## src/rtl/battle_pkg.sv

```systemverilog
// Shared codes for the battle flow controller.
// Holds the keyboard, page and action-cursor encodings, plus the attack
// damage curve applied to the ATTACK marker position.
package battle_pkg;

  typedef enum logic [3:0] {
    K_IDLE  = 4'd0,
    K_UP    = 4'd1,
    K_LEFT  = 4'd2,
    K_DOWN  = 4'd3,
    K_RIGHT = 4'd4,
    K_ENTER = 4'd5
  } key_e;

  typedef enum logic [3:0] {
    PG_NULL     = 4'd0,
    PG_MENU     = 4'd1,
    PG_START    = 4'd8,
    PG_DODGE    = 4'd9,
    PG_ATTACK   = 4'd10,
    PG_ACTION   = 4'd11,
    PG_GAMEOVER = 4'd12,
    PG_WIN      = 4'd13
  } page_e;

  typedef enum logic [1:0] {
    ACT_FIGHT = 2'd0,
    ACT_ACT   = 2'd1,
    ACT_ITEM  = 2'd2,
    ACT_MERCY = 2'd3
  } act_e;

  // Damage peaks at marker 8 and falls off linearly on both sides.
  function automatic logic [3:0] atk_power(input logic [3:0] m);
    logic [3:0] d;
    d = (m >= 4'd8) ? (m - 4'd8) : (4'd8 - m);
    return 4'd8 - d;
  endfunction

endpackage

```

## src/rtl/key_edge.sv

```systemverilog
// Keyboard edge detector.
// Registers the raw key code (codes 6..15 fold to IDLE) and emits a one-cycle
// event when a non-IDLE code differs from the previously sampled one, so a
// held key yields exactly one event.
// Ports: clk, reset (async, active high), i_keyboard raw code,
//        o_kev one-cycle event, o_key code that caused the event.
module key_edge
  import battle_pkg::*;
(
  input  logic       clk,
  input  logic       reset,
  input  logic [3:0] i_keyboard,
  output logic       o_kev,
  output logic [3:0] o_key
);

  logic [3:0] w_norm;
  logic [3:0] r_prev;

  assign w_norm = (i_keyboard > K_ENTER) ? K_IDLE : i_keyboard;

  always_ff @(posedge clk or posedge reset) begin
    if (reset) begin
      r_prev <= K_IDLE;
      o_kev  <= 1'b0;
      o_key  <= K_IDLE;
    end else begin
      r_prev <= w_norm;
      o_kev  <= (w_norm != K_IDLE) && (w_norm != r_prev);
      o_key  <= w_norm;
    end
  end

endmodule

```

## src/rtl/battle_sequencer.sv

```systemverilog
// Top-level game-flow controller: MENU -> START -> ACTION -> ATTACK/DODGE.
// Ports: clk, reset (async, active high), tick frame strobe, keyboard code,
//        isDeath / monster_dead level flags from the HP logic;
//        state {page,substage}, player_instruction + is_move (DODGE only),
//        attack_fire pulse with attack_power, action_sel cursor at ENTER.
module battle_sequencer
  import battle_pkg::*;
#(
  parameter int START_TICKS = 60,
  parameter int ATTACK_STEP = 4,
  parameter int DODGE_TICKS = 300,
  parameter int CNT_W       = 12
) (
  input  logic       clk,
  input  logic       reset,
  input  logic       tick,
  input  logic [3:0] keyboard,
  input  logic       isDeath,
  input  logic       monster_dead,
  output logic [7:0] state,
  output logic [3:0] player_instruction,
  output logic       is_move,
  output logic       attack_fire,
  output logic [3:0] attack_power,
  output logic [1:0] action_sel
);

  localparam logic [CNT_W-1:0] START_LAST = CNT_W'(START_TICKS - 1);
  localparam logic [CNT_W-1:0] STEP_LAST  = CNT_W'(ATTACK_STEP - 1);
  localparam logic [CNT_W-1:0] DODGE_LAST = CNT_W'(DODGE_TICKS - 1);

  page_e            r_page, w_page_n;
  logic [3:0]       r_sub, w_sub_n;
  logic [CNT_W-1:0] r_cnt, w_cnt_n;
  logic             w_fire_n;
  logic [3:0]       w_power_n, w_pi_n;
  logic [1:0]       w_sel_n;
  logic             w_kev, w_enter, w_battle;
  logic [3:0]       w_key;

  key_edge u_key (
    .clk       (clk),
    .reset     (reset),
    .i_keyboard(keyboard),
    .o_kev     (w_kev),
    .o_key     (w_key)
  );

  assign w_enter  = w_kev && (w_key == K_ENTER);
  assign w_battle = (r_page == PG_START) || (r_page == PG_DODGE) ||
                    (r_page == PG_ATTACK) || (r_page == PG_ACTION);
  assign state    = {r_page, r_sub};

  always_ff @(posedge clk or posedge reset) begin
    if (reset) begin
      r_page             <= PG_NULL;
      r_sub              <= 4'd0;
      r_cnt              <= '0;
      attack_fire        <= 1'b0;
      attack_power       <= 4'd0;
      action_sel         <= 2'd0;
      player_instruction <= K_IDLE;
      is_move            <= 1'b0;
    end else begin
      r_page             <= w_page_n;
      r_sub              <= w_sub_n;
      r_cnt              <= w_cnt_n;
      attack_fire        <= w_fire_n;
      attack_power       <= w_power_n;
      action_sel         <= w_sel_n;
      player_instruction <= w_pi_n;
      is_move            <= (w_page_n == PG_DODGE);
    end
  end

  always_comb begin
    w_page_n  = r_page;
    w_sub_n   = r_sub;
    w_cnt_n   = r_cnt;
    w_fire_n  = 1'b0;
    w_power_n = attack_power;
    w_sel_n   = action_sel;

    // HP flags outrank every timer/key transition, including a due attack.
    if (w_battle && isDeath) begin
      w_page_n = PG_GAMEOVER;
      w_sub_n  = 4'd0;
      w_cnt_n  = '0;
    end else if (w_battle && monster_dead) begin
      w_page_n = PG_WIN;
      w_sub_n  = 4'd0;
      w_cnt_n  = '0;
    end else begin
      case (r_page)
        PG_NULL: begin
          w_page_n = PG_MENU;
          w_sub_n  = 4'd0;
        end
        PG_MENU: begin
          if (w_kev && (w_key == K_UP || w_key == K_DOWN))
            w_sub_n = {3'd0, ~r_sub[0]};
          else if (w_enter && r_sub[0] == 1'b0) begin
            w_page_n = PG_START;
            w_sub_n  = 4'd0;
            w_cnt_n  = '0;
          end
        end
        PG_START: begin
          if (tick) begin
            if (r_cnt == START_LAST) begin
              w_page_n = PG_ACTION;
              w_sub_n  = 4'd0;
              w_cnt_n  = '0;
            end else
              w_cnt_n = r_cnt + 1'b1;
          end
        end
        PG_ACTION: begin
          // Cursor lives in substage[1:0]; 2-bit arithmetic gives the wrap.
          if (w_kev && w_key == K_RIGHT)
            w_sub_n = {2'd0, r_sub[1:0] + 2'd1};
          else if (w_kev && w_key == K_LEFT)
            w_sub_n = {2'd0, r_sub[1:0] - 2'd1};
          else if (w_enter) begin
            w_sel_n  = r_sub[1:0];
            w_page_n = (r_sub[1:0] == ACT_FIGHT) ? PG_ATTACK : PG_DODGE;
            w_sub_n  = 4'd0;
            w_cnt_n  = '0;
          end
        end
        PG_ATTACK: begin
          // ENTER is checked first so a coincident step never moves the marker.
          if (w_enter) begin
            w_fire_n  = 1'b1;
            w_power_n = atk_power(r_sub);
            w_page_n  = PG_DODGE;
            w_sub_n   = 4'd0;
            w_cnt_n   = '0;
          end else if (tick) begin
            if (r_cnt == STEP_LAST) begin
              w_cnt_n = '0;
              if (r_sub == 4'd15) begin
                w_fire_n  = 1'b1;
                w_power_n = 4'd0;
                w_page_n  = PG_DODGE;
                w_sub_n   = 4'd0;
              end else
                w_sub_n = r_sub + 4'd1;
            end else
              w_cnt_n = r_cnt + 1'b1;
          end
        end
        PG_DODGE: begin
          if (tick) begin
            if (r_cnt == DODGE_LAST) begin
              // Return to the menu entry the player last confirmed.
              w_page_n = PG_ACTION;
              w_sub_n  = {2'd0, action_sel};
              w_cnt_n  = '0;
            end else
              w_cnt_n = r_cnt + 1'b1;
          end
        end
        PG_GAMEOVER, PG_WIN: begin
          if (w_enter) begin
            w_page_n = PG_MENU;
            w_sub_n  = 4'd0;
          end
        end
        default: begin
          w_page_n = PG_NULL;
          w_sub_n  = 4'd0;
          w_cnt_n  = '0;
        end
      endcase
    end

    // Movement follows the raw key level, but only while the next page is DODGE.
    w_pi_n = K_IDLE;
    if (w_page_n == PG_DODGE && keyboard >= K_UP && keyboard <= K_RIGHT)
      w_pi_n = keyboard;
  end

endmodule

```

## config.mk

```make
export PLATFORM = asap7
export DESIGN_NAME = battle_sequencer
export DESIGN_NICKNAME = d
export VERILOG_FILES = /design/src/rtl/battle_pkg.sv /design/src/rtl/key_edge.sv /design/src/rtl/battle_sequencer.sv
export SDC_FILE = /design/constraint.sdc
export NUM_CORES = 1
export LEC_CHECK = 0
export ABC_AREA = 1
export BUFFER_PORTS_ARGS = -buffer_cell BUFx3_ASAP7_75t_R
export CAP_MARGIN = 20
export CORE_MARGIN = 1.2
export CORE_UTILIZATION = 25
export CORNER = TC
export DETAILED_ROUTE_END_ITERATION = 8
export PLACE_DENSITY = 0.49
export SYNTH_ARGS = -nofsm -noshare
export SYNTH_HDL_FRONTEND = slang
export SYNTH_HIERARCHICAL = 1
export SYNTH_MINIMUM_KEEP_SIZE = 0
export SYNTH_SLANG_ARGS = --single-unit
export TNS_END_PERCENT = 1
```

## constraint.sdc

```tcl
# times in ps, capacitances in fF
create_clock -name clk -period 420 [get_ports clk]
set_clock_uncertainty 5 [all_clocks]
set_input_delay 42 -clock clk [delete_from_list [all_inputs] [get_ports clk]]
set_output_delay 42 -clock clk [all_outputs]
set_load 1 [all_outputs]
```

# ---- After elaboration in Yosys (flattened, before gate mapping)
# Index checks and enable logic that the tools add are counted.
dict set report totals {
  reg_bits 37
  inputBits 9
  wordCells 146
  out_inout_bits 20
}
dict set report classes {
  addsub 7
  magnitude_cmp 4
  n_bitwise 5
  muxes 63
  eq_ne 31
  reduce_logical 26
}
# cell n
set op_table {}
lappend op_table {{12-bit two-way mux} 14}
lappend op_table {{4-bit two-way mux} 38}
lappend op_table {{12-bit one-hot mux with 6 select lines} 1}
lappend op_table {{4-bit == test (second input constant)} 8}
lappend op_table {{4-bit one-hot mux with 7 select lines} 1}
lappend op_table {{4-bit one-hot mux with 6 select lines} 1}
lappend op_table {{4-bit != test (second input constant)} 4}
lappend op_table {{12-bit by 1-bit adder with 12-bit output (second input constant)} 1}
lappend op_table {{12-bit by 2-bit == test with 1-bit output (second input constant)} 1}
lappend op_table {{12-bit by 6-bit == test with 1-bit output (second input constant)} 1}
lappend op_table {{12-bit by 9-bit == test with 1-bit output (second input constant)} 1}
lappend op_table {{4-bit by 2-bit != test with 1-bit output (second input constant)} 3}
lappend op_table {{6-bit AND reduction} 2}
lappend op_table {{1-bit logical AND} 10}
lappend op_table {{9-bit AND reduction} 1}
lappend op_table {{4-bit by 1-bit == test with 1-bit output (second input constant)} 2}
lappend op_table {{4-bit by 2-bit == test with 1-bit output (second input constant)} 2}
lappend op_table {{4-bit by 3-bit == test with 1-bit output (second input constant)} 2}
lappend op_table {{4-bit by 1-bit != test with 1-bit output (second input constant)} 2}
lappend op_table {{4-bit subtractor (first input constant)} 2}
lappend op_table {{1-bit two-way mux} 7}
lappend op_table {{7-bit AND reduction} 1}
lappend op_table {{2-bit nonzero test} 3}
lappend op_table {{5-bit by 2-bit != test with 1-bit output (second input constant)} 1}
lappend op_table {{other kinds (20)} 27}

# ---- Logic depth before layout (Yosys ltp)
# Gate-level depths: netlist of run 1.
dict set report depth {
  depth_word 12
  mapped_depth 12
  depth_no_buf 11
}

# ---- Hierarchy
# Netlist of run 1, hierarchy kept.
# module area_per_inst_um2 seq_area_each_um2 cells_per_inst instances
set by_module_without_submodules {}
lappend by_module_without_submodules {battle_sequencer 37.369 11.751 315 1}
lappend by_module_without_submodules {key_edge 3.776 1.516 25 1}

# ---- Worst setup path after synthesis of run 1
# No wires, ideal clock.
dict set report synth_timing {
  kind {reg2reg}
  start {register r_page[2]}
  end {register r_sub[0]}
  setup_ps 23.5
  period_less_slack_ps 326.8
  arrival_time_ps 298.3
  n_path_buf 1
  t_required_ps 391.5
  stages_incl_launch_ff 10
  path_slack_ps 93.2
  cell_sequence {DFFASRHQNx1 > INVx4 > NOR2x2 > BUFx6f > AND3x4 > NAND2x2 > AOI211x1 > AO21x2 > OR2x2 > OAI21x1}
}
dict set report synth_via {
  elab_chain_len 7
  elab_cells_between_ends 24
  classes_between {eq/ne: 14; mux: 3; reduce/logical: 7}
}
# element line
set synth_rtl {}
lappend synth_rtl {{start: declaration} battle_sequencer.sv:32} ;# page_e r_page, w_page_n;
lappend synth_rtl {{start signal: assignment} battle_sequencer.sv:65} ;# r_page <= w_page_n;
lappend synth_rtl {{4-bit == test} {battle_sequencer.sv:50, battle_sequencer.sv:94}}
lappend synth_rtl {{1-bit logical OR (2 in series)} battle_sequencer.sv:50} ;# assign w_battle = (r_page == PG_START) || (r_page == PG_DODGE) ||
lappend synth_rtl {{1-bit logical OR} battle_sequencer.sv:51} ;# (r_page == PG_ATTACK) || (r_page == PG_ACTION);
lappend synth_rtl {{1-bit logical AND, on equally long branches} {battle_sequencer.sv:85, battle_sequencer.sv:89}}
lappend synth_rtl {{5-bit != test (no source line), or another cell as far along} --}
lappend synth_rtl {{7-bit AND reduction (no source line) / 4-bit two-way mux (equally long branches)} --}
lappend synth_rtl {{end signal: assignment} battle_sequencer.sv:66} ;# r_sub <= w_sub_n;
lappend synth_rtl {{end: declaration} battle_sequencer.sv:33} ;# logic [3:0] r_sub, w_sub_n;
# Parallel ways exist; a longest one is shown, timed or not.
# A chain may end at the register's enable or synchronous reset.

# ---- Worst setup path after layout of run 1
dict set report layout_timing {
  start {register r_page[2]}
  end {register r_cnt[7]}
}
dict set report layout_via {
  elab_chain_len 7
  elab_cells_between_ends 27
  classes_between {eq/ne: 16; mux: 3; reduce/logical: 8}
}
# element line
set layout_rtl {}
lappend layout_rtl {{4-bit == test} {battle_sequencer.sv:50, battle_sequencer.sv:94}}
lappend layout_rtl {{1-bit logical OR (2 in series)} battle_sequencer.sv:50}
lappend layout_rtl {{1-bit logical OR} battle_sequencer.sv:51}
lappend layout_rtl {{1-bit logical AND, on equally long branches} {battle_sequencer.sv:85, battle_sequencer.sv:89}}
lappend layout_rtl {{5-bit by 3-bit != test with 1-bit output (no source line), or another cell as far along} --}
lappend layout_rtl {{9-bit AND reduction (no source line) / 12-bit two-way mux (equally long branches)} --}
lappend layout_rtl {{end signal: assignment} battle_sequencer.sv:67} ;# r_cnt <= w_cnt_n;
lappend layout_rtl {{end: declaration} battle_sequencer.sv:34} ;# logic [CNT_W-1:0] r_cnt, w_cnt_n;
# Parallel ways exist; a longest one is shown, timed or not.

==> impl_metrics.ini, run 1 <==
[timing]
finalCriticalPeriod_ps = 361
fin_hold_ws_ps = 3.03
fmax_mhz = 2770
fin_tns_setup_ps = 0
hold_violations = 0
finalSetupViolCount = 0
finalCritPeriodShare = 0.860
worst_slack_ps = 58.8
maxSlewViolCount = 0
worst_pin_slew_ps = 89.0
relSlewSlack = 0.722
rsz0062_at_grt = false

[worst_setup_path]
required_ps = 456
ff2ff_setup_slack_ps = 59
crit_type = reg2reg
cp_max_fo = 12
cp_num_buf_inv = 2
worst_setup_path_start_kind = register
cpPeakStageDelay_ps = 86
path_delay_family = simple AND/OR/NAND/NOR gates
ff2ff_path_depth = 9
r2r-start = r_page[2]
rr_endpoint = r_cnt[7]
crit_path_cell_trace = INVx4 -> NOR2x2 -> AND3x1 -> AND3x1 -> OR3x1 -> NOR2x2 -> BUFx3 -> NOR2x1 -> AO21x2
cp-end-kind = register
cp_slowest_cell = DFFASRHQNx1
cp_data_arrival_time_ps = 397

[floorplanning]
core-area_um2 = 158
dieArea_um2 = 232
die_x_um = 15.2
num_rows = 46
start_util = 0.260
die_y_um = 15.2
pin_count = 29

[route]
wl_um = 797
via_per_inst = 5.76
antenna_left = 0
drc_errors = 0
vias = 2867
first_pass_iters = 3
drt_iter0_drc = 63
wl_per_cell_um = 1.60

[global_route]
grt_pass1_wl_mm = 1.32
grt_remaining_overflow = 0
grt_usage = 0.0451
grt_pass1_vias = 2725
grt_max_degree = 23

[logic_synthesis]
synthXorXnorAreaFrac = 0.0319
netlist_instances = 340
yosysUniqueCellTypes = 35
synth.avg_cell_area_um2 = 0.121
synth_area_leaders = DFFASRHQNx1 32%, OAI21x1 8.2%, NOR2x1 8.1%
synth-seq-cells = 35
synth_comb_area_leader = simple AND/OR/NAND/NOR gates
syn_area_um2 = 41.1
synth_simple_gate_area_share = 0.341
synth_top_area_frac = 0.322
seq_area_frac_synth = 0.322
synth_compound_area_frac = 0.203
synth_adder_area_share = 0
synth_top_area_cell = DFFASRHQNx1
yosys_warnings = 33

[min_path]
hp-class = in2reg
min_path_cells = 2
min_from = keyboard[1]
min_to = u_key/o_key[2]

[cts]
root_buffer = BUFx4
clock_sinks = 35
insertion_delay_ps = 57
cts.clk_slew.worst_paths_ps = 23
cts_buffer_depth = 2
cts_tree = built
htreeDepth = 2
ctsHoldBuffers = 3
numCtsBuffers = 5
postCtsSetupRepairBufs = 0
post_cts_resized = 0

[finish]
area_delta_synth_final_pct = 17.1
diodes = 0
final_cell_mix = 51 x INVx1, 38 x NOR2x1, 35 x DFFASRHQNx1, 35 x TIEHIx1, 34 x NAND2x1
layout-drive-gt1-share = 0.259
final_nets = 414
final_common_cell = INVx1

[placed_design]
io_buffers = 27
post-place-ws_ps = 62.6
gp_congestion = 0.544
dp_hpwl_um = 652

[pwr]
ir_drop_mv = 1.61
p_per_area_nw_per_um2 = 6810
p_leak_nw = 39.5

[run_status]
status = finished, final reports clean

[job]
maxCapViolations = 0
==> cells by family after synthesis <==
family | after synthesis
flops | 35
other cells | 4
xor+xnor | 8
simple gates | 144
compound gates | 75
buf+inv | 74
==> synth_stat cells, drive strengths merged <==
| cell | n |
|---|---|
| INV | 65 |
| NOR2 | 40 |
| NAND2 | 36 |
| DFFASRHQN | 35 |
| OAI21 | 29 |
| AND3 | 26 |
| AND2 | 19 |
| AO21 | 17 |
| AOI21 | 13 |
| OA21 | 10 |
| BUF | 9 |
| XOR2 | 8 |
| NOR3 | 7 |
| OR3 | 6 |
| NAND3 | 4 |
| OR2 | 4 |
| AOI22 | 2 |
| OAI22 | 2 |
| TIEHI | 2 |
| TIELO | 2 |
| AND4 | 1 |
| AO221 | 1 |
| AOI211 | 1 |
| OR4 | 1 |
==> state kept, by name, indices dropped and copies added, names as in the netlist <==
signal and cells:
r_page 4, r_cnt 12, u_key/o_kev 1, is_move 1
attack_power 4, attack_fire 1, player_instruction 3, action_sel 2
u_key/o_key 3, r_sub 4
==> area by class of cell <==
cell class                 count  area, um2
inverter                      65       3.11
fill                         791        110
tie                           37       1.62
clock buffer                   7      0.787
sequential                    35       13.3
timing repair buffer          34       2.93
tap                           92       2.68
multi-input combinational    227       23.7
clock inverter                 1     0.0875
==> worst max path at each step <==
stage              start  endpoint  cells past startpoint
2_1_floorplan  r_page[2]  r_sub[0]                      9
3_3_place_gp   r_page[1]  r_cnt[7]                     10
3_5_place_dp   r_page[2]  r_cnt[1]                      9
4_1_cts        r_page[2]  r_cnt[7]                      9
5_1_grt        r_page[1]  r_cnt[1]                     10
6_report       r_page[2]  r_cnt[7]                      9
==> layer usage <==
layer	routed length [um]	share of wire	track usage
M2	371	0.47	0.111
M3	359	0.45	0.0799
M4	45	0.056	0.0144
M5	21	0.026	0.0157
M6	0	0	0
M7	0	0	0
==> where the power goes <==
group	total, mW	switching, mW	internal, mW
Clock	0.0704	0.0355	0.0349
Combinational	0.172	0.114	0.0581
Sequential	0.0858	0.0123	0.0735
==> per-stage QoR <==
step / util / cell area (um2) / instances / total power [mW]
2_1_floorplan: - / 42.6 / 373 / 0.236
3_3_place_gp: 0.298 / 47.1 / 487 / 0.260
3_5_place_dp: 0.298 / 47.1 / 487 / 0.260
4_1_cts: 0.304 / 48.2 / 498 / 0.331
5_1_grt: 0.304 / 48.2 / 498 / 0.345
6_report: 0.304 / 48.2 / 498 / 0.328
Note: power is estimated with default switching activity, not from simulation.
==> run 2, diff against run 1 <==
- ABC_AREA: 1 -> default
==> impl_metrics.ini, run 2 <==
[logic_synthesis]
yosysUniqueCellTypes = 44
yosys_warnings = 33
synth_simple_gate_area_share = 0.319
synth-seq-cells = 35
synth_adder_area_share = 0
synth.avg_cell_area_um2 = 0.131
netlist_instances = 300
synthFlopType = DFFASRHQNx1
synth_comb_area_leader = simple AND/OR/NAND/NOR gates
synthXorXnorAreaFrac = 0.0577
synth_area_leaders = DFFASRHQNx1 34%, AND2x2 5.1%, XNOR2x2 4.5%
synthArstFlopShare = 1.00
syn_area_um2 = 39.2
synth_compound_area_frac = 0.179
synth_top_area_frac = 0.339
seq_area_frac_synth = 0.339
synth_top_area_cell = DFFASRHQNx1
yosys-top-cells-count = 35 x DFFASRHQNx1, 34 x INVx1, 23 x AND2x2
yosysMostFrequentCell = DFFASRHQNx1

[pwr]
p_per_area_nw_per_um2 = 6710
p_leak_nw = 35.5
p_total_mw = 0.304
ir_drop_mv = 1.35

[finish]
final_cell_mix = 35 x DFFASRHQNx1, 35 x TIEHIx1, 34 x INVx1, 30 x BUFx3, 23 x AND2x2
final_nets = 364
fillers = 720
max_flop_register = r_cnt
layout-drive-gt1-share = 0.335
diodes = 0
area_delta_synth_final_pct = 15.6
largest_reg_flops = 12

[route]
antenna_left = 0
drc_errors = 0
drt_iter0_drc = 44
wl_um = 839
wl_per_cell_um = 1.89
via_per_inst = 6.39
vias = 2843
wl_m4_um = 68
wl_m2_um = 376
first_pass_iters = 4
routed-wl-m3_um = 375

[worst_setup_path]
cp_max_fo = 11
cp_data_arrival_time_ps = 397
crit_path_cell_trace = INVx3 -> AND3x1 -> OR4x1 -> AND3x1 -> NAND2x2 -> AND3x2
crit_type = reg2reg
worst_setup_path_start_kind = register
cp-end-kind = register
required_ps = 455
cpPeakStageDelay_ps = 99
cp_slowest_cell = DFFASRHQNx1
crit_top_cell = AND3x1

[floorplanning]
start_util = 0.258
core-area_um2 = 152
num_rows = 45
die_x_um = 14.9
dieArea_um2 = 223
die_y_um = 14.9
pin_count = 29

[cts]
htreeDepth = 2
cts.clk_slew.worst_paths_ps = 22
clock_sinks = 35
root_buffer = BUFx4
numCtsBuffers = 5
insertion_delay_ps = 56
postCtsSetupRepairBufs = 0
cts_buffer_depth = 2
cts_tree = built

[timing]
finalCritPeriodShare = 0.863
hold_violations = 0
maxSlewViolCount = 0
worst_pin_slew_ps = 102
finalSetupViolCount = 0
fin_hold_ws_ps = 3.26
rsz0062_at_grt = false
fin_tns_setup_ps = 0
relSlewSlack = 0.682
finalCriticalPeriod_ps = 362
fmax_mhz = 2760

[global_route]
grt_remaining_overflow = 0
grt_pass1_wl_mm = 1.35
grt_pass1_vias = 2645
grt_usage = 0.0472
grt_max_degree = 32

[job]
maxCapViolations = 0

[placed_design]
gp_congestion = 0.577
dp_hpwl_um = 643
io_buffers = 27

[run_status]
status = finished, final reports clean

[min_path]
hp-class = in2reg
-- run 2: cells by family after synthesis --
| family | Yosys count |
|---|---|
| AND/OR/NAND/NOR | 127 |
| flip-flops | 35 |
| XOR/XNOR | 14 |
| buffers and inverters | 63 |
| AO/OA/AOI/OAI | 57 |
| other | 4 |
-- run 2: through the flow --
step | worst slack [ps] | instances | instance area (um2) | util
2_1_floorplan | 98.1 | 333 | 40.6 | -
3_3_place_gp | 68.8 | 434 | 44.1 | 0.291
3_5_place_dp | 62.6 | 434 | 44.1 | 0.291
4_1_cts | 58.3 | 445 | 45.3 | 0.299
5_1_grt | 45.7 | 445 | 45.3 | 0.299
6_report | 57.7 | 445 | 45.3 | 0.299
-- run 2: timing repair --
item / CTS / global route
hold buffers: 4 / 0
gates resized for setup: 0 / 0
hold endpoints to repair: 7 / 0
-- run 2: worst paths after layout --
check / start / endpoint / slack [ps] / cells past startpoint
max reg2reg: r_page[3] / r_cnt[7] / 58 / 6
max in group asynchronous: reset / r_cnt[9] / 350 / 4
min reg2reg: attack_power[2] / attack_power[2] / 51 / 1
min in group asynchronous: reset / u_key/o_kev / 13 / 4
max: r_page[3] / r_cnt[7] / 58 / 6
min: keyboard[2] / u_key/o_key[2] / 3 / 2
-- run 2: routing by layer --
layer  vias up  track usage  part of all wire
M3         144       0.0832              0.45
M4          12       0.0177             0.081
M2        1578        0.115              0.45
M7           -            0                 0
M6           0            0                 0
M5           0       0.0160             0.021
M1        1109            -                 -
-- run 2: power by group --
| part | switching, mW | internal, mW | leakage, nW | total (mW) |
|---|---|---|---|---|
| Combinational | 0.0720 | 0.0625 | 28.8 | 0.135 |
| Clock | 0.0328 | 0.0394 | 1.14 | 0.0722 |
| Sequential | 0.0173 | 0.0800 | 5.54 | 0.0973 |
| Total | 0.122 | 0.182 | 35.5 | 0.304 |
-- run 2: layout make-up --
class                   instances  area, um2  share of cell area
clock buffers                   7      0.889              0.0196
repair buffers                 34       2.92              0.0644
inverters                      44       2.17              0.0480
flip-flops and latches         35       13.3               0.293
well taps                      90       2.62              0.0580
multi-input cells             198       21.8               0.481
tie cells                      37       1.62              0.0357
-- run 2: worst max-delay path, delay by kind of cell (launching register included) --
kind	cells	cell delay, ps
simple gates	5	207
flops	1	99
buf+inv	1	31
==> run 3, diff against run 2 <==
- ABC_AREA: default -> 1
- clock period: 420 -> 430 ps (I/O delays scaled with it)
==> impl_metrics.ini, run 3 (same netlist as run 1, synthesis figures left out) <==
[pwr]
p_clk_frac = 0.229
switching_power_mw = 0.158
p_total_mw = 0.323
netSwitchingFraction = 0.488
seqPwrFrac = 0.260
p_leak_nw = 39.7
combinationalPowerShare = 0.511
p_per_area_nw_per_um2 = 6700
p_int_mw = 0.166
ir_drop_mv = 1.60

[cts]
cts_buffer_depth = 2
post_cts_resized = 0
cts.clk_slew.worst_paths_ps = 23
cts_tree = built
insertion_delay_ps = 57
htreeDepth = 2
numCtsBuffers = 5
root_buffer = BUFx4
clock_sinks = 35

[timing]
relSlewSlack = 0.597
rsz0062_at_grt = false
fin_tns_setup_ps = 0
fmax_mhz = 2700
finalSetupViolCount = 0
maxSlewViolCount = 0
worst_pin_slew_ps = 129
hold_violations = 0
finalCriticalPeriod_ps = 371
finalCritPeriodShare = 0.862

[floorplanning]
num_rows = 46
core-area_um2 = 158
start_util = 0.260
die_y_um = 15.2
dieArea_um2 = 232
pin_count = 29
die_x_um = 15.2

[placed_design]
gp_congestion = 0.558
io_buffers = 27
dp_hpwl_um = 648
place_inst = 487

[finish]
fillers = 795
max_flop_register = r_cnt
area_delta_synth_final_pct = 17.3
largest_reg_flops = 12
final_cell_mix = 51 x INVx1, 38 x NOR2x1, 35 x DFFASRHQNx1, 35 x TIEHIx1, 34 x NAND2x1
final_nets = 414
diodes = 0
final_common_cell = INVx1
layout-drive-gt1-share = 0.259
multi_input_area_um2 = 23.7
ff_latch_area_um2 = 13.3
layout.cells.non_filler = 498

[global_route]
grt_usage = 0.0453
grt_max_degree = 23
grt_remaining_overflow = 0
grt_pass1_wl_mm = 1.32
grt_pass1_vias = 2715

[worst_setup_path]
startpoint = r_page[2]
ff2ff_setup_slack_ps = 59
worst_setup_path_start_kind = register
cp_data_arrival_time_ps = 405
required_ps = 464
cp-end-kind = register
cp_max_fo = 18
r2r-start = r_page[2]
rr_endpoint = r_cnt[9]
crit_type = reg2reg
ff2ff_path_depth = 9

[route]
wl_per_cell_um = 1.63
drc_errors = 0
via_per_inst = 5.71
drt_iter0_drc = 79
first_pass_iters = 2
antenna_left = 0
wl_um = 813
vias = 2844

[job]
maxCapViolations = 0

[min_path]
min_to = u_key/o_key[2]
min_from = keyboard[3]
hp-class = in2reg
min_path_cells = 2

[run_status]
status = finished, final reports clean
-- run 3: cell types whose count changed in the layout (fill, tap and decap cells not counted), moves of 7 or more --
cell / before / now
AND3x1: 17 / 25
AND4x1: 14 / 1
AOI21x1: 5 / 13
INVx1: 34 / 51
NAND2x1: 14 / 34
NOR2x1: 14 / 38
OA211x2: 7 / 0
OAI21x1: 4 / 29
OR4x1: 10 / 1
OR5x1: 8 / 0
XNOR2x2: 11 / 0
-- run 3: critical path, cell delays in order (launching register included) --
cell and delay (ps):
DFFASRHQNx1 86, INVx4 16, NOR2x2 27, AND3x1 57, AND3x1 34, OR3x1 22, NOR2x2 38, INVx3 35
NAND2x1 17, OAI21x1 10
-- run 3: final cells by class --
cell class              instances  share of cell area
multi-input cells             227               0.491
repair buffers                 34              0.0607
flip-flops and latches         35               0.275
inverters                      65              0.0643
tie cells                      37              0.0335
clock buffers                   7              0.0184
clock inverters                 1             0.00151
well taps                      92              0.0556
-- run 3: worst max-delay path by stage --
stage	to	slack, ps	cells past startpoint
2_1_floorplan	r_sub[0]	103	9
3_3_place_gp	r_cnt[9]	58	10
3_5_place_dp	r_cnt[9]	58	9
4_1_cts	r_cnt[9]	61	9
5_1_grt	r_cnt[5]	42	10
6_report	r_cnt[9]	59	9
-- run 3: power by group through the flow --
stage	Sequential (mW)	Combinational [mW]	Clock, mW
5_1_grt	0.0847	0.176	0.0791
2_1_floorplan	0.0825	0.148	0
3_3_place_gp	0.0857	0.166	0
4_1_cts	0.0839	0.167	0.0762
3_5_place_dp	0.0858	0.166	0
6_report	0.0839	0.165	0.0742
-- run 3: what timing repair did --
action / CTS / global route
setup buffers: 0 / 0
hold buffers: 3 / 0
hold endpoints to repair: 14 / 0
-- run 3: routing by layer --
layer  up-vias  wire [um]  track usage
M1        1160          -            -
M2        1581        373        0.109
M3          85        371       0.0829
M4          18         50       0.0157
M5           0         17       0.0141
M6           0          0            0
M7           -          0            0
-- run 3: stage by stage --
step	utilization	cell area [um2]	hold slack, ps	setup WS, ps
after floorplan	-	42.6	25.5	103
after global placement	0.298	47.1	44.2	58.1
after detailed placement	0.298	47.1	44.7	58.2
after CTS	0.305	48.3	1.49	61.0
after global routing	0.305	48.3	0.502	41.9
final	0.305	48.3	4.31	59.2
